==> config.mk <==
export PLATFORM = ihp-sg13g2
export DESIGN_NAME = pc_sequencer_flat
export DESIGN_NICKNAME = d
export VERILOG_FILES = /design/src/rtl/pc_sequencer_if.sv /design/src/rtl/pc_sequencer.sv /design/src/flat_wrapper.sv
export SDC_FILE = /design/constraint.sdc
export NUM_CORES = 1
export LEC_CHECK = 0
export ABC_CLOCK_PERIOD_IN_PS = 9040
export BUFFER_PORTS_ARGS = -buffer_cell sg13g2_buf_2
export CAP_MARGIN = 20
export CORE_UTILIZATION = 60
export CTS_CLUSTER_DIAMETER = 40
export DETAILED_ROUTE_END_ITERATION = 7
export HOLD_SLACK_MARGIN = 0.08
export PLACE_DENSITY = 0.95
export RECOVER_POWER = 25
export SLEW_MARGIN = 40
export SYNTH_ARGS = -nofsm -noshare
export SYNTH_HDL_FRONTEND = slang
export SYNTH_SLANG_ARGS = --single-unit
==> constraint.sdc <==
create_clock -name clk -period 9.04 [get_ports clk]
set_input_delay 1.356 -clock clk [delete_from_list [all_inputs] [get_ports clk]]
set_output_delay 1.356 -clock clk [all_outputs]
set_load 0.01 [all_outputs]
==> src/rtl/pc_sequencer_if.sv <==
// ============================================================================
//  Module   : pc_sequencer_if
//  Purpose  : Bundles the fetch-stage signals shared by the PC sequencer, the
//             instruction memory, the decode/execute redirect sources and the
//             IF/ID pipeline register.
//  Modports : master - the PC sequencer (drives requests and fetch results)
//             slave  - the surrounding pipeline / memory side
//  Signals  : stall, imem_req/imem_addr/imem_ready, redirect_pc_plus4,
//             branch_valid/branch_taken/branch_imm, jump_valid/jump_index,
//             fetch_valid/fetch_pc/fetch_pc_plus4, squash
//  Revision : 1.0 - initial release
// ============================================================================
`default_nettype none

interface pc_sequencer_if;
    logic        stall;
    logic        imem_req;
    logic [31:0] imem_addr;
    logic        imem_ready;
    logic [31:0] redirect_pc_plus4;
    logic        branch_valid;
    logic        branch_taken;
    logic [31:0] branch_imm;
    logic        jump_valid;
    logic [25:0] jump_index;
    logic        fetch_valid;
    logic [31:0] fetch_pc;
    logic [31:0] fetch_pc_plus4;
    logic        squash;

    modport master (
        input  stall, imem_ready, redirect_pc_plus4, branch_valid, branch_taken,
               branch_imm, jump_valid, jump_index,
        output imem_req, imem_addr, fetch_valid, fetch_pc, fetch_pc_plus4, squash
    );

    modport slave (
        output stall, imem_ready, redirect_pc_plus4, branch_valid, branch_taken,
               branch_imm, jump_valid, jump_index,
        input  imem_req, imem_addr, fetch_valid, fetch_pc, fetch_pc_plus4, squash
    );
endinterface

`default_nettype wire

==> src/rtl/pc_sequencer.sv <==
// ============================================================================
//  Module   : pc_sequencer
//  Purpose  : Fetch-stage controller. Owns the program counter, issues
//             instruction-memory requests over a req/ready handshake, applies
//             taken-branch and jump redirects, honours decode stalls and
//             squashes any fetch that a redirect overtakes.
//  Ports    : clk   - rising-edge clock
//             reset - asynchronous active-high reset
//             bus   - pc_sequencer_if.master (memory, redirect, IF/ID signals)
//  Params   : RESET_PC - PC loaded on reset (low two bits forced to 0)
//  Revision : 1.0 - initial release
// ============================================================================
`default_nettype none

module pc_sequencer #(
    parameter logic [31:0] RESET_PC = 32'h0040_0000
) (
    input  wire logic        clk,
    input  wire logic        reset,
    pc_sequencer_if.master   bus
);

    localparam logic [31:0] c_reset_pc = {RESET_PC[31:2], 2'b00};

    localparam logic [0:0] S_IDLE = 1'b0;
    localparam logic [0:0] S_REQ  = 1'b1;

    logic [0:0]  r_state;
    logic [31:0] r_pc;
    logic        r_pend_valid;
    logic [31:0] r_pend_target;
    logic        r_fetch_valid;
    logic [31:0] r_fetch_pc;
    logic [31:0] r_fetch_pc_plus4;
    logic        r_squash;

    logic [31:0] w_branch_target;
    logic [31:0] w_jump_target;
    logic [31:0] w_target;
    logic        w_redirect;

    // Word-aligned base plus the word offset; bits beyond 32 simply wrap.
    assign w_branch_target = {bus.redirect_pc_plus4[31:2], 2'b00}
                           + {bus.branch_imm[29:0], 2'b00};
    assign w_jump_target   = {bus.redirect_pc_plus4[31:28], bus.jump_index, 2'b00};
    // A jump outranks a branch resolved in the same cycle.
    assign w_target        = bus.jump_valid ? w_jump_target : w_branch_target;
    assign w_redirect      = bus.jump_valid | (bus.branch_valid & bus.branch_taken);

    // Bits that do not contribute to any target.
    logic w_unused_bits;
    assign w_unused_bits = ^{bus.redirect_pc_plus4[1:0], bus.branch_imm[31:30]};

    always_ff @(posedge clk or posedge reset) begin
        if (reset) begin
            r_state          <= S_IDLE;
            r_pc             <= c_reset_pc;
            r_pend_valid     <= 1'b0;
            r_pend_target    <= 32'h0;
            r_fetch_valid    <= 1'b0;
            r_fetch_pc       <= 32'h0;
            r_fetch_pc_plus4 <= 32'h0;
            r_squash         <= 1'b0;
        end else begin
            r_fetch_valid <= 1'b0;
            r_squash      <= 1'b0;
            case (r_state)
                S_IDLE: begin
                    if (w_redirect) begin
                        r_pc     <= w_target;
                        r_squash <= 1'b1;
                    end
                    if (!bus.stall) begin
                        r_state <= S_REQ;
                    end
                end
                S_REQ: begin
                    if (!bus.imem_ready) begin
                        // Request must stay stable; remember the newest redirect.
                        if (w_redirect) begin
                            r_pend_target <= w_target;
                            r_pend_valid  <= 1'b1;
                        end
                    end else begin
                        if (w_redirect || r_pend_valid) begin
                            // Accepted fetch is on the wrong path: drop it.
                            r_pc     <= w_redirect ? w_target : r_pend_target;
                            r_squash <= 1'b1;
                        end else begin
                            r_fetch_valid    <= 1'b1;
                            r_fetch_pc       <= r_pc;
                            r_fetch_pc_plus4 <= r_pc + 32'd4;
                            r_pc             <= r_pc + 32'd4;
                        end
                        r_pend_valid <= 1'b0;
                        r_state      <= bus.stall ? S_IDLE : S_REQ;
                    end
                end
                default: r_state <= S_IDLE;
            endcase
        end
    end

    // Driven straight from the state register so reset drops the request at once.
    assign bus.imem_req       = (r_state == S_REQ);
    assign bus.imem_addr      = r_pc;
    assign bus.fetch_valid    = r_fetch_valid;
    assign bus.fetch_pc       = r_fetch_pc;
    assign bus.fetch_pc_plus4 = r_fetch_pc_plus4;
    assign bus.squash         = r_squash;

endmodule

`default_nettype wire

==> src/flat_wrapper.sv <==
// flat-port wrapper written by rule: the top's interface ports become plain ports
module pc_sequencer_flat 
#(
    parameter logic [31:0] RESET_PC = 32'h0040_0000
)
  (clk, reset, bus_stall, bus_imem_ready, bus_redirect_pc_plus4, bus_branch_valid, bus_branch_taken, bus_branch_imm, bus_jump_valid, bus_jump_index, bus_imem_req, bus_imem_addr, bus_fetch_valid, bus_fetch_pc, bus_fetch_pc_plus4, bus_squash);
  pc_sequencer_if bus_i ();
  input  wire logic clk;
  input  wire logic reset;
  input wire logic [$bits(bus_i.stall)-1:0] bus_stall;
  input wire logic [$bits(bus_i.imem_ready)-1:0] bus_imem_ready;
  input wire logic [$bits(bus_i.redirect_pc_plus4)-1:0] bus_redirect_pc_plus4;
  input wire logic [$bits(bus_i.branch_valid)-1:0] bus_branch_valid;
  input wire logic [$bits(bus_i.branch_taken)-1:0] bus_branch_taken;
  input wire logic [$bits(bus_i.branch_imm)-1:0] bus_branch_imm;
  input wire logic [$bits(bus_i.jump_valid)-1:0] bus_jump_valid;
  input wire logic [$bits(bus_i.jump_index)-1:0] bus_jump_index;
  output wire logic [$bits(bus_i.imem_req)-1:0] bus_imem_req;
  output wire logic [$bits(bus_i.imem_addr)-1:0] bus_imem_addr;
  output wire logic [$bits(bus_i.fetch_valid)-1:0] bus_fetch_valid;
  output wire logic [$bits(bus_i.fetch_pc)-1:0] bus_fetch_pc;
  output wire logic [$bits(bus_i.fetch_pc_plus4)-1:0] bus_fetch_pc_plus4;
  output wire logic [$bits(bus_i.squash)-1:0] bus_squash;
  assign bus_i.stall = bus_stall;
  assign bus_i.imem_ready = bus_imem_ready;
  assign bus_i.redirect_pc_plus4 = bus_redirect_pc_plus4;
  assign bus_i.branch_valid = bus_branch_valid;
  assign bus_i.branch_taken = bus_branch_taken;
  assign bus_i.branch_imm = bus_branch_imm;
  assign bus_i.jump_valid = bus_jump_valid;
  assign bus_i.jump_index = bus_jump_index;
  assign bus_imem_req = bus_i.imem_req;
  assign bus_imem_addr = bus_i.imem_addr;
  assign bus_fetch_valid = bus_i.fetch_valid;
  assign bus_fetch_pc = bus_i.fetch_pc;
  assign bus_fetch_pc_plus4 = bus_i.fetch_pc_plus4;
  assign bus_squash = bus_i.squash;
  pc_sequencer #(.RESET_PC(RESET_PC)) u_core (.clk(clk), .reset(reset), .bus(bus_i));
endmodule
[Yosys cells after proc, flatten, opt, wreduce, memory -nomap -nowiden]
Cells that the tools add are included.
Word-level totals
  word-level logic and storage cells: 41
  flip-flop bits (word level): 132
  input port bits: 97
  output and inout port bits: 99
Cells by class
  equality and inequality tests: 2
  bitwise logic cells: 5
  reduce and logical (&&, ||, !) cells: 6
  muxes and demuxes: 18
  add/subtract/negate cells: 2
Operator list (number)
  $mux 32: 5
  $pmux 32 s2: 1
  $add 32x3->32 const B: 1
  $add 32x32->32: 1
  $mux 1: 10
  $reduce_and 2->1: 3
  $pmux 1 s2: 2
  $not 1->1: 3
  $reduce_and 3->1: 1
  $ne 2x1->1 const B: 1
  $ne 2x2->1 const B: 1
  $reduce_bool 2->1: 1
  $and 1x1->1: 1
  $logic_or 1x1->1: 1
  $or 1x1->1: 1

[Logic depth before layout (Yosys ltp)]
Gate-level depths: netlist of run 1.
  word-level depth: 6
  gate-level depth with buffers: 17
  depth with buffers taken out: 12

[Least setup slack after synthesis of run 1]
Ideal clock, no wire load.
  kind: input to register
  start point: input bus_redirect_pc_plus4[4]
  end point: register u_core.r_pc[30] (netlist: u_core.bus.imem_addr[30])
  buffers on the path: 5
  setup time: 127 ps
  arrival time: 3066 ps
  required time: 8913 ps
  stages on the path: 17
  slack: 5847 ps
  path through: buf_4 -> a21o_1 -> a21oi_2 -> nand2_2 -> a221oi_1 -> buf_2 -> o21ai_1 -> buf_4 -> o21ai_1 -> buf_2 -> a21o_1 -> nand3_1 -> a221oi_1 -> or4_1 -> buf_2 -> a21o_1 -> nand3_1
On the way
  longest elaborated chain between the ends: 6
  elaborated cells on any way between the ends: 7
  classes of those cells: 1 x add/sub; 6 x mux
RTL lines
  from (decl): RTL line flat_wrapper.sv:12  | input wire logic [$bits(bus_i.redirect_pc_plus4)-1:0] bus_redirect_pc_plus4;
  $add 32x32->32 (*): RTL line pc_sequencer.sv:44  | + {bus.branch_imm[29:0], 2'b00};
  $mux 32 (*): RTL line pc_sequencer.sv:47  | assign w_target = bus.jump_valid ? w_jump_target : w_branch_target;
  $mux 32: RTL line pc_sequencer.sv:87  | r_pc <= w_redirect ? w_target : r_pend_target;
  $mux 32: RTL line pc_sequencer.sv:85  | if (w_redirect || r_pend_valid) begin
  $mux 32: RTL line pc_sequencer.sv:78  | if (!bus.imem_ready) begin
  $pmux 32 s2 (*): RTL line pc_sequencer.sv:67  | case (r_state)
  to (signal assigned): RTL line pc_sequencer.sv:70  | r_pc <= w_target;
  to (signal assigned): RTL line pc_sequencer.sv:87
  to (signal assigned): RTL line pc_sequencer.sv:93  | r_pc <= r_pc + 32'd4;
  to (decl): RTL line pc_sequencer.sv:29  | logic [31:0] r_pc;
Mark *: on every way between the ends. The rest lies on a longest branch, timed or not. The select of a mux whose other input is x is not followed.
A chain may end at the register's enable or synchronous reset.

[Final worst setup path of run 1]
  start point: input bus_imem_ready
  end point: register u_core.r_fetch_pc[6] (netlist: u_core.bus.fetch_pc[6])
On the way
  longest elaborated chain between the ends: 1
RTL lines
  from (decl): RTL line flat_wrapper.sv:11  | input wire logic [$bits(bus_i.imem_ready)-1:0] bus_imem_ready;
  $reduce_and 3->1 (no source line)
  to (signal assigned): RTL line pc_sequencer.sv:91  | r_fetch_pc <= r_pc;
  to (decl): RTL line pc_sequencer.sv:33  | logic [31:0] r_fetch_pc;
Every way passes these cells.

==> qor_table.md, run 1 <==
| Step | Quantity | Reported |
| --- | --- | --- |
| yosys | Main area contributors after synthesis | sg13g2_dfrbpq_1 43%, sg13g2_o21ai_1 7.2%, sg13g2_nand2_1 6.2%, sg13g2_mux2_1 5.7%, sg13g2_xnor2_1 5.5% |
| finish | Ratio of cells with drive above 1 in the final layout | 0.205 |
| global route | Wire length of the first global-routing pass | 59100 um |
| run | Reported max-cap violation count | 0 |
| sta | Sum of negative setup slack | 0 ps |
| floorplan | Die X | 192 um |
| floorplan | Placement Rows | 41 |
| clocking | Post_cts resized | 0 |
| floorplan | Die footprint | 36800 sq um |
| yosys | #FFs+latches synth | 130 |
| global route | Overflow left after global routing | 0 |
| place | Post-DP HPWL | 26400 um |
| sta | Worst slack on hold paths | 274 ps |
| sta | Slew margin rel. | 0.835 |
| clocking | Clock sink total | 130 |
| worst setup path | Worst endpoint data arrival time | 3910 ps |
| pwr | P_leak | 561 nW |
| yosys | Yosys warnings | 1 |
| clocking | TritonCTS clock tree | built |
| clocking | CTS Hold Bufs | 0 |
| route | Post-DR vias/cell | 6.97 |
| finish | Number of fill cells | 970 |
| worst setup path | Crit path max fanout | 8 |
| floorplan | Height of the chip | 192 um |
| sta | Time the worst path needs with I/O delays and setup | 3670 ps |
| clocking | Clk buf depth | 3 |
| sta | RSZ-0062 raised after global routing | no |
| clocking | Post-CTS setup-driven buffer insertion count | 0 |
| sta | Worst Tran Pin Value | 414 ps |
| worst setup path | WS Path Type | input port to flip-flop |
| sta | Worst clock skew | 9.21 ps |
| route | Routed wirelength normalized by instance count | 32.0 um |
| min path | Class of the tightest hold or removal check | flip-flop to flip-flop |
| worst setup path | Endpoint kind of the worst setup timing path | flip-flop |
| global route | Maximum number of pins on one net before global-route repair | 17 |
| finish | Net count reported at finish | 1310 |
| clocking | Clock root buffer master | sg13g2_buf_8 |
| route | Final WL | 38800 um |
| status | Failing checks | fanout limit |
| sta | Maximum achievable frequency | 272 MHz |
| floorplan | Placeable core area | 24300 sq um |
| finish | Commonest non-fill, non-tap cell in the layout | sg13g2_buf_2 |
| place | Final weighted congestion of routability-driven global placement | 0.547 |
| floorplan | Effective utilization at floorplan | 0.609 |
| route | Routed Antenna Nets | 0 |
| global route | Initial antenna violation count | 0 |
| worst setup path | Worst setup SP type | input port |
| clocking | Clk pin slew, worst setup/hold paths | 20 ps |
| clocking | CTS H-tree lvls | 5 |
| floorplan | Tap Cells | 0 |
| pwr | IR drop worst, VDD | 2.66 mV |
| yosys | Most area-hungry cell type in the Yosys netlist | sg13g2_dfrbpq_1 |
| worst setup path | Required time of the critical path | 9280 ps |
| route | DRC Markers | 0 |
| clocking | Number of buffers added by the clock tree synthesis step | 49 |
| route | Via count of the routed design | 8454 |
| global route | Vias in the first global route | 8206 |
| pwr | Design Power | 0.00227 W |
| finish | Most frequent cells in the layout | 188 x sg13g2_buf_2, 130 x sg13g2_dfrbpq_1, 127 x sg13g2_nand2_1 |
| floorplan | Top-level I/O count | 196 |
| sta | Share of the clock period used by the worst path | 0.406 |
| finish | Synth-to-Final Area Change | 20.3% |
| yosys | Average cell area after synthesis | 15.3 sq um |
| route | DRC violation total after the first TritonRoute iteration | 867 |
| yosys | Proportion of synthesized chip area in sequential cells | 0.431 |
| clocking | Clock network latency to the later pin of the worst-skew pair | 370 ps |
| yosys | Summed instance area of the synthesized netlist | 14800 sq um |
| pwr | Power density over the cells | 128 nW/um^2 |
| yosys | Net count after synthesis | 1064 |
| sta | Final Hold Viols | 0 |
| yosys | Synth cell types | 35 |
| sta | Final-report max-slew violation count | 0 |
| sta | Total of endpoints with negative setup slack in the final report | 0 |
| sta | Max-fanout violation count | 1 |
| yosys | Post-Syn Instances | 967 |
| route | Number of iterations in the first detailed-routing pass | 5 |
| finish | Number of antenna cells inserted | 0 |
| status | Run status | finished, violations left |
| global route | GRT Total Usage | 0.140 |
| place | IO buf count | 191 |
| yosys | Top-area cell type share of the netlist area | 0.431 |
## cell families after synthesis
group           after synthesis  share of synthesized area
compound gates              245                      0.163
buf+inv                     118                     0.0710
flops                       130                      0.431
mux                          46                     0.0565
xor+xnor                     80                     0.0786
simple gates                348                      0.200
## Yosys cell counts
library cell / instances
sg13g2_dfrbpq_1: 130
sg13g2_nand2_1: 127
sg13g2_o21ai_1: 117
sg13g2_nor2_1: 83
sg13g2_a21oi_1: 69
sg13g2_xnor2_1: 56
sg13g2_buf_1: 53
sg13g2_mux2_1: 46
sg13g2_inv_1: 40
sg13g2_a22oi_1: 28
sg13g2_nand3_1: 26
sg13g2_xor2_1: 24
sg13g2_a21o_1: 20
sg13g2_nand2b_1: 17
sg13g2_or2_1: 16
sg13g2_nand4_1: 15
sg13g2_buf_8: 13
sg13g2_nor3_1: 11
sg13g2_a221oi_1: 9
sg13g2_and2_1: 9
sg13g2_nor4_1: 9
sg13g2_nor2b_1: 8
sg13g2_and3_1: 7
sg13g2_nand3b_1: 7
sg13g2_buf_4: 6
sg13g2_nor4_2: 4
sg13g2_buf_2: 3
sg13g2_or4_1: 3
sg13g2_a21oi_2: 2
sg13g2_inv_2: 2
sg13g2_nand2_2: 2
sg13g2_nor2_2: 2
sg13g2_and4_1: 1
sg13g2_inv_4: 1
sg13g2_or3_1: 1
## critical path, stage by stage
cell and delay [ps]:
sg13g2_buf_1 100, sg13g2_inv_1 130, sg13g2_nand2_1 210, sg13g2_o21ai_1 280, sg13g2_nor2_1 390, sg13g2_nand2_1 310, sg13g2_inv_1 230, sg13g2_buf_1 240
sg13g2_buf_1 200, sg13g2_buf_1 240, sg13g2_mux2_1 230
## stage by stage
| stage | setup slack [ps] | cells | util | cell area [sq um] |
|---|---|---|---|---|
| global route | 5260 | 1213 | 0.733 | 17800 |
| CTS | 5540 | 1213 | 0.734 | 17800 |
| floorplan | 5250 | 967 | - | 14800 |
| detailed placement | 5190 | 1162 | 0.671 | 16300 |
| global placement | 5230 | 1162 | 0.671 | 16300 |
| finish | 5370 | 1213 | 0.733 | 17800 |
## worst paths after layout
path                       cells past startpoint                    start                             to  slack [ps]
max in group asynchronous                      7                    reset  u_core.bus.fetch_pc_plus4[13]        6560
hold reg to reg                                1  u_core.r_pend_target[1]        u_core.r_pend_target[1]         270
setup reg to reg                               9      u_core.bus.imem_req         u_core.bus.fetch_pc[6]        6440
hold / removal                                 1  u_core.r_pend_target[1]        u_core.r_pend_target[1]         270
setup / recovery                              11           bus_imem_ready         u_core.bus.fetch_pc[6]        5370
min in group asynchronous                      3                    reset        u_core.bus.fetch_pc[24]        1480
## registers in the layout, summed over array words and instances, names as in the netlist
name                       flops
u_core.bus.fetch_pc_plus4     32
u_core.bus.imem_addr          32
u_core.r_pend_target          32
u_core.bus.fetch_pc           30
u_core.bus.fetch_valid         1
u_core.bus.imem_req            1
u_core.bus.squash              1
u_core.r_pend_valid            1
## where the power goes
group / switching, W / total, W / internal, W
Sequential: 0.0000909 / 0.00108 / 0.000994
Combinational: 0.000249 / 0.000440 / 0.000190
Clock: 0.000218 / 0.000743 / 0.000524
## routing by layer
| layer | vias to the layer above | global-route usage | share of wire | routed length, um |
|---|---|---|---|---|
| Metal5 | - | 0.000193 | 0.0040 | 156 |
| Metal4 | 25 | 0.0179 | 0.093 | 3600 |
| Metal3 | 568 | 0.208 | 0.43 | 16600 |
| Metal2 | 3959 | 0.349 | 0.47 | 18400 |
| Metal1 | 3902 | - | - | - |
## cell type report
class                   count  area (sq um)  share of cell area
multi-input cells         719          7350               0.413
flip-flops and latches    130          6370               0.358
repair buffers            270          2300               0.129
clock buffers              49          1500              0.0846
inverters                  43           243              0.0137
clock inverters             2          10.9            0.000612
Note: power is estimated with default switching activity, not from simulation.
==> inputs of run 2 (changes only) <==
--- a/config.mk
+++ b/config.mk
@@ -5,10 +5,10 @@
 export SDC_FILE = /design/constraint.sdc
 export NUM_CORES = 1
 export LEC_CHECK = 0
-export ABC_CLOCK_PERIOD_IN_PS = 9040
+export ABC_CLOCK_PERIOD_IN_PS = 3400
 export BUFFER_PORTS_ARGS = -buffer_cell sg13g2_buf_2
 export CAP_MARGIN = 20
-export CORE_UTILIZATION = 60
+export CORE_UTILIZATION = 56
 export CTS_CLUSTER_DIAMETER = 40
 export DETAILED_ROUTE_END_ITERATION = 7
 export HOLD_SLACK_MARGIN = 0.08
==> constraint.sdc (replaced) <==
create_clock -name clk -period 3.4 [get_ports clk]
set_input_delay 0.51 -clock clk [delete_from_list [all_inputs] [get_ports clk]]
set_output_delay 0.51 -clock clk [all_outputs]
set_load 0.01 [all_outputs]
==> run 2 against run 1 <==
The run still ends with fanout limit unresolved. Routed wire length decreased by 1.3%. Sequential power rose to 2.7 times the previous value. Clock power grew to 2.7 times the previous value. Critical path depth unchanged. Register-to-register slack worse by 5700 ps. Critical endpoint is now u_core.bus.imem_addr[29]. Combinational power grew to 2.6 times the previous value.
==> qor_table.md, run 2 (synthesis gave the netlist of run 1 again) <==
| Step | Quantity | Reported |
| --- | --- | --- |
| global route | GRT Total Usage | 0.129 |
| place | IO buf count | 191 |
| place | Final weighted congestion of routability-driven global placement | 0.550 |
| global route | Vias in the first global route | 7987 |
| place | Minimum setup slack after placement | 663 ps |
| pwr | Sequential power share | 0.480 |
| global route | Wire length of the first global-routing pass | 57900 um |
| pwr | Switching share of power | 0.243 |
| floorplan | Placement Rows | 42 |
| place | Post-DP HPWL | 27200 um |
| finish | Synth-to-Final Area Change | 20.4% |
| pwr | Power density over the cells | 336 nW/um^2 |
| sta | Total of endpoints with negative setup slack in the final report | 0 |
| sta | RSZ-0062 raised after global routing | no |
| route | Routed Antenna Nets | 0 |
| route | Via count of the routed design | 8376 |
| pwr | P_leak | 652 nW |
| finish | Most frequent cells in the layout | 169 x sg13g2_buf_2, 130 x sg13g2_dfrbpq_1, 127 x sg13g2_nand2_1 |
| pwr | Share of power burned in combinational logic | 0.190 |
| clocking | TritonCTS clock tree | built |
| worst setup path | Worst setup SP type | flip-flop |
| floorplan | Placeable core area | 25700 sq um |
| global route | Overflow left after global routing | 0 |
| clocking | Clk pin slew, worst setup/hold paths | 20 ps |
| worst setup path | Endpoint kind of the worst setup timing path | flip-flop |
| pwr | Int Pwr | 0.00453 W |
| sta | Final Hold Viols | 0 |
| clocking | CTS Hold Bufs | 0 |
| finish | Number of fill cells | 1079 |
| sta | Maximum achievable frequency | 375 MHz |
| finish | Final cell utilization of the core | 0.692 |
| sta | Worst Tran Pin Value | 475 ps |
| pwr | Net switching component of the power | 0.00145 W |
| sta | Worst clock skew | 9.18 ps |
| sta | Final setup margin | 732 ps |
| sta | Share of the clock period used by the worst path | 0.785 |
| finish | Net count reported at finish | 1315 |
| pwr | Clock power share | 0.330 |
| route | Final WL | 38300 um |
| clocking | CTS H-tree lvls | 5 |
| worst setup path | Worst endpoint data arrival time | 2900 ps |
| floorplan | Die footprint | 39000 sq um |
| min path | Class of the tightest hold or removal check | input port to flip-flop |
| sta | Final-report max-slew violation count | 0 |
| route | DRC Markers | 0 |
| clocking | Post-CTS setup-driven buffer insertion count | 0 |
| route | Number of iterations in the first detailed-routing pass | 5 |
| floorplan | Die X | 197 um |
| sta | Slew margin rel. | 0.810 |
| status | Failing checks | fanout limit |
| finish | Ratio of cells with drive above 1 in the final layout | 0.189 |
| clocking | Clock root buffer master | sg13g2_buf_8 |
| route | Post-DR vias/cell | 6.88 |
| pwr | IR drop worst, VDD | 6.36 mV |
| clocking | Clk buf depth | 3 |
| run | Reported max-cap violation count | 0 |
| worst setup path | Required time of the critical path | 3640 ps |
| worst setup path | Crit path max fanout | 7 |
| route | DRC violation total after the first TritonRoute iteration | 721 |
| floorplan | Height of the chip | 197 um |
| sta | Sum of negative setup slack | 0 ps |
| worst setup path | WS Path Type | flip-flop to flip-flop |
| global route | Initial antenna violation count | 0 |
| finish | Commonest non-fill, non-tap cell in the layout | sg13g2_buf_2 |
| route | Routed wirelength normalized by instance count | 31.4 um |
| floorplan | Effective utilization at floorplan | 0.575 |
| sta | Time the worst path needs with I/O delays and setup | 2670 ps |
| finish | Number of antenna cells inserted | 0 |
| status | Run status | finished, violations left |
| sta | Max-fanout violation count | 1 |
| floorplan | Tap Cells | 0 |
| floorplan | Top-level I/O count | 196 |
| clocking | Clock network latency to the later pin of the worst-skew pair | 370 ps |
| clocking | Clock sink total | 130 |
| clocking | Post_cts resized | 0 |
| clocking | Number of buffers added by the clock tree synthesis step | 49 |
| global route | Maximum number of pins on one net before global-route repair | 17 |
## run 2: stage by stage
stage | cells | power (W) | hold slack, ps | cell area [sq um]
after floorplan | 967 | 0.00348 | 255 | 14800
after global placement | 1167 | 0.00390 | 266 | 16300
after detailed placement | 1167 | 0.00396 | 275 | 16300
after CTS | 1218 | 0.00599 | 272 | 17800
after global routing | 1218 | 0.00619 | 248 | 17800
final | 1218 | 0.00598 | 275 | 17800
## run 2: path summary, 6_finish.rpt
kind                                          from                        to  slack [ps]  cells past startpoint
max                        u_core.bus.imem_addr[2]  u_core.bus.imem_addr[29]         730                     11
min                                      bus_stall       u_core.bus.imem_req         280                      2
max reg2reg                u_core.bus.imem_addr[2]  u_core.bus.imem_addr[29]         730                     11
min reg2reg                 u_core.bus.fetch_pc[5]    u_core.bus.fetch_pc[5]         280                      2
max in group asynchronous                    reset    u_core.bus.fetch_valid        1850                      6
min in group asynchronous                    reset   u_core.bus.fetch_pc[30]         500                      2
## run 2: critical path: stages, from the launching register on
cell and delay [ps]:
sg13g2_dfrbpq_1 280, sg13g2_and4_1 280, sg13g2_nand3_1 180, sg13g2_or2_1 190
sg13g2_nor4_2 230, sg13g2_nand4_1 340, sg13g2_nor4_2 360, sg13g2_nand2_1 200
sg13g2_xnor2_1 170, sg13g2_a21oi_1 120, sg13g2_a22oi_1 110, sg13g2_o21ai_1 80
## run 2: cell type report
cell class	count	area, sq um	area share
Multi-Input combinational cell	719	7350	0.413
Sequential cell	130	6370	0.358
Timing Repair Buffer	275	2300	0.130
Clock buffer	49	1500	0.0846
Inverter	43	243	0.0137
Clock inverter	2	10.9	0.000612
## run 2: power groups by stage
| stage | sequential, W | combinational [W] | clock [W] |
|---|---|---|---|
| final | 0.00287 | 0.00113 | 0.00197 |
| after global routing | 0.00290 | 0.00124 | 0.00205 |
| after CTS | 0.00287 | 0.00115 | 0.00197 |
| after detailed placement | 0.00286 | 0.00110 | 0 |
| after global placement | 0.00284 | 0.00106 | 0 |
| after floorplan | 0.00287 | 0.000609 | 0 |
## run 2: metal layers
layer,GRT usage,wire (um),vias to the layer above
Metal1,-,-,3907
Metal2,0.325,18000,3847
Metal3,0.193,16300,599
Metal4,0.0132,3780,23
Metal5,0,130,-
==> inputs of run 3 (changes only) <==
--- a/config.mk
+++ b/config.mk
@@ -5,14 +5,15 @@
 export SDC_FILE = /design/constraint.sdc
 export NUM_CORES = 1
 export LEC_CHECK = 0
-export ABC_CLOCK_PERIOD_IN_PS = 3400
+export ABC_AREA = 1
+export ABC_CLOCK_PERIOD_IN_PS = 2700
 export BUFFER_PORTS_ARGS = -buffer_cell sg13g2_buf_2
 export CAP_MARGIN = 20
-export CORE_UTILIZATION = 56
+export CORE_UTILIZATION = 55
 export CTS_CLUSTER_DIAMETER = 40
 export DETAILED_ROUTE_END_ITERATION = 7
 export HOLD_SLACK_MARGIN = 0.08
-export PLACE_DENSITY = 0.95
+export PLACE_DENSITY = 0.94
 export RECOVER_POWER = 25
 export SLEW_MARGIN = 40
 export SYNTH_ARGS = -nofsm -noshare
==> constraint.sdc (replaced) <==
create_clock -name clk -period 2.7 [get_ports clk]
set_input_delay 0.405 -clock clk [delete_from_list [all_inputs] [get_ports clk]]
set_output_delay 0.405 -clock clk [all_outputs]
set_load 0.01 [all_outputs]
==> run 3 against run 2 <==
The flow finishes with violations (fanout limit, setup timing). Register-to-register slack got worse by 1500 ps. Global-route usage increased by 3.3 points. Combinational power increased by 44%. Total power increased by 29%. First-iteration DRC count increased by 83%. Routed wire length increased by 27%. Clock-buffer cell count unchanged. Clock skew increased by 7.7 ps. Critical path type unchanged.
==> qor_table.md, run 3 <==
| Step | Quantity | Reported |
| --- | --- | --- |
| worst setup path | Crit path max fanout | 2 |
| route | WL Metal4 | 7980 um |
| clocking | TritonCTS clock tree | built |
| sta | RSZ-0062 raised after global routing | yes |
| yosys | Main combinational cell family by area after synthesis | simple AND/OR/NAND/NOR gates |
| worst setup path | Max stage delay cell, worst path | sg13g2_a221oi_1 |
| sta | Sum of negative setup slack | -10820 ps |
| sta | Share of the clock period used by the worst path | 1.30 |
| global route | GRT Total Usage | 0.161 |
| place | Inst Count DP | 1265 |
| yosys | Average cell area after synthesis | 13.8 sq um |
| worst setup path | Worst setup SP type | flip-flop |
| clocking | CTS H-tree lvls | 5 |
| sta | Total of endpoints with negative setup slack in the final report | 26 |
| route | Routed Antenna Nets | 0 |
| clocking | Clock root buffer master | sg13g2_buf_8 |
| global route | Global-route track usage on Metal4 | 0.0463 |
| yosys | Yosys warnings | 1 |
| floorplan | Placement Rows | 41 |
| clocking | Clock network latency to the later pin of the worst-skew pair | 380 ps |
| route | Via count of the routed design | 9692 |
| yosys | Primary flip-flop cell chosen by synthesis mapping | sg13g2_dfrbpq_1 |
| finish | Most frequent cells in the layout | 226 x sg13g2_buf_1, 208 x sg13g2_buf_2, 129 x sg13g2_nand2_1 |
| global route | Layer with the highest usage | Metal2 |
| yosys | Synth cell types | 27 |
| sta | Worst clock skew | 16.9 ps |
| place | Post-DP HPWL | 26500 um |
| route | Number of iterations in the first detailed-routing pass | 6 |
| clocking | CTS Hold Bufs | 0 |
| run | Reported max-cap violation count | 0 |
| worst setup path | WS Path Type | flip-flop to flip-flop |
| finish | Net count reported at finish | 1529 |
| global route | Wire length of the first global-routing pass | 67300 um |
| floorplan | Top-level I/O count | 196 |
| finish | Ratio of cells with drive above 1 in the final layout | 0.242 |
| route | Routed wirelength normalized by instance count | 33.8 um |
| clocking | Number of buffers added by the clock tree synthesis step | 49 |
| yosys | Fraction of the mapped netlist area in compound gates | 0.176 |
| sta | Max-fanout violation count | 1 |
| yosys | Post-synthesis share of cell area spent on and, or, nand and nor gates | 0.232 |
| clocking | Clk buf depth | 3 |
| worst setup path | Worst endpoint data arrival time | 3750 ps |
| place | Minimum setup slack after placement | -217 ps |
| yosys | Most area-hungry cell type in the Yosys netlist | sg13g2_dfrbpq_1 |
| sta | Final setup margin | -817 ps |
| worst setup path | Slowest Stage Delay on Critical Path | 230 ps |
| yosys | Top-count cell post-synth | sg13g2_nand2_1 |
| yosys | Proportion of synthesized area in mux cells | 0.00662 |
| floorplan | Die X | 193 um |
| global route | Maximum number of pins on one net before global-route repair | 17 |
| yosys | Net count after synthesis | 1088 |
| route | DRT Metal2 WL | 20500 um |
| place | Final weighted congestion of routability-driven global placement | 0.574 |
| place | IO buf count | 191 |
| finish | Commonest non-fill, non-tap cell in the layout | sg13g2_buf_1 |
| global route | Initial antenna violation count | 0 |
| min path | Class of the tightest hold or removal check | input port to flip-flop |
| pwr | Power density over the cells | 412 nW/um^2 |
| global route | Metal2 track demand over resource in global routing | 0.383 |
| clocking | Clk pin slew, worst setup/hold paths | 30 ps |
| global route | Overflow left after global routing | 0 |
| sta | Final-report max-slew violation count | 0 |
| yosys | Summed instance area of the synthesized netlist | 13700 sq um |
| worst setup path | Required time of the critical path | 2930 ps |
| finish | Number of fill cells | 899 |
| global route | Metal3 usage | 0.236 |
| status | Failing checks | fanout limit, setup timing |
| worst setup path | Cell repeated most along the worst path | sg13g2_buf_1 |
| clocking | Clock sink total | 130 |
| worst setup path | Endpoint kind of the worst setup timing path | flip-flop |
| route | Post-DR vias/cell | 6.77 |
| floorplan | Placeable core area | 24400 sq um |
| yosys | Main area contributors after synthesis | sg13g2_dfrbpq_1 46%, sg13g2_a21oi_1 8.7%, sg13g2_nand2_1 7.6%, sg13g2_nor2_1 6.4%, sg13g2_inv_1 4.5% |
| floorplan | Height of the chip | 193 um |
| yosys | Top-area cell type share of the netlist area | 0.465 |
| route | DRC Markers | 0 |
| sta | Worst slack on hold paths | 155 ps |
| sta | Time the worst path needs with I/O delays and setup | 3520 ps |
| finish | Synth-to-Final Area Change | 36.2% |
| sta | Slew margin rel. | 0.878 |
| route | DRC violation total after the first TritonRoute iteration | 1316 |
| sta | Worst Tran Pin Value | 306 ps |
| yosys | Post-Syn Instances | 991 |
| yosys | Proportion of synthesized chip area in sequential cells | 0.465 |
| finish | Final cell count without fillers | 1432 |
| sta | Final Hold Viols | 0 |
| yosys | #FFs+latches synth | 130 |
| yosys | Area share of xor/xnor cells in the synthesized design | 0.0487 |
| route | Final WL | 48500 um |
| yosys | Post-synth top cells | 144 x sg13g2_nand2_1, 132 x sg13g2_a21oi_1, 130 x sg13g2_dfrbpq_1 |
| floorplan | Die footprint | 37200 sq um |
| pwr | IR drop worst, VDD | 5.18 mV |
| pwr | Design Power | 0.00770 W |
| finish | Number of antenna cells inserted | 0 |
| global route | Vias in the first global route | 8978 |
| sta | Maximum achievable frequency | 284 MHz |
| floorplan | Effective utilization at floorplan | 0.562 |
| status | Run status | finished, violations left |
| route | Total length of routed Metal3 wires | 19500 um |
| floorplan | Tap Cells | 0 |
| pwr | P_leak | 536 nW |
run 3: repair_timing:
| item | 4_1_cts | 5_1_grt |
|---|---|---|
| resized for setup | 15 | 59 |
| pin swaps | 18 | 36 |
| gates cloned | 0 | 0 |
| setup endpoints to repair | 11 | 32 |
| hold endpoints to repair | 0 | 0 |
| setup buffers | 108 | 102 |
run 3: final cells by class:
cell class | instances | area (sq um) | area share
multi-input combinational | 696 | 6530 | 0.350
clock inverter | 2 | 10.9 | 0.000583
sequential | 130 | 6370 | 0.341
clock buffer | 49 | 1500 | 0.0806
inverter | 118 | 660 | 0.0354
timing repair buffer | 437 | 3600 | 0.193
run 3: routing by layer:
| layer | up-vias | part of all wire |
|---|---|---|
| Metal3 | 994 | 0.40 |
| Metal1 | 4215 | - |
| Metal2 | 4379 | 0.42 |
| Metal5 | - | 0.010 |
| Metal4 | 104 | 0.16 |
run 3: cells by family after synthesis:
family / Yosys count
AND/OR/NAND/NOR: 395
flip-flops: 130
AO/OA/AOI/OAI: 250
buffers and inverters: 165
multiplexers: 5
XOR/XNOR: 46
run 3: through the flow:
stage / utilization / instance area, sq um
after floorplan: - / 13700
after global placement: 0.657 / 16000
after detailed placement: 0.657 / 16000
after CTS: 0.753 / 18400
after global routing: 0.765 / 18700
final: 0.765 / 18700
run 3: where the power goes:
group,switching [W],internal (W)
sequential,0.000279,0.00323
combinational,0.00101,0.000617
clock,0.000807,0.00176
total,0.00210,0.00560
run 3: worst max-delay path: cells and delay by family (launching register included):
kind	cells	cell delay (ps)
buffers and inverters	21	1510
AO/OA/AOI/OAI	2	340
XOR/XNOR	1	130
AND/OR/NAND/NOR	13	1160
flip-flops	1	190
run 3: worst paths after layout:
path	cells past startpoint	start	slack, ps	to
max reg2reg	37	u_core.bus.imem_addr[3]	-820	u_core.bus.imem_addr[14]
min reg2reg	2	u_core.bus.fetch_pc_plus4[13]	300	u_core.bus.fetch_pc_plus4[13]
max	37	u_core.bus.imem_addr[3]	-820	u_core.bus.imem_addr[14]
min in group asynchronous	2	reset	400	u_core.bus.imem_addr[25]
max in group asynchronous	5	reset	1430	u_core.bus.fetch_pc[9]
min	2	bus_stall	150	u_core.bus.imem_req
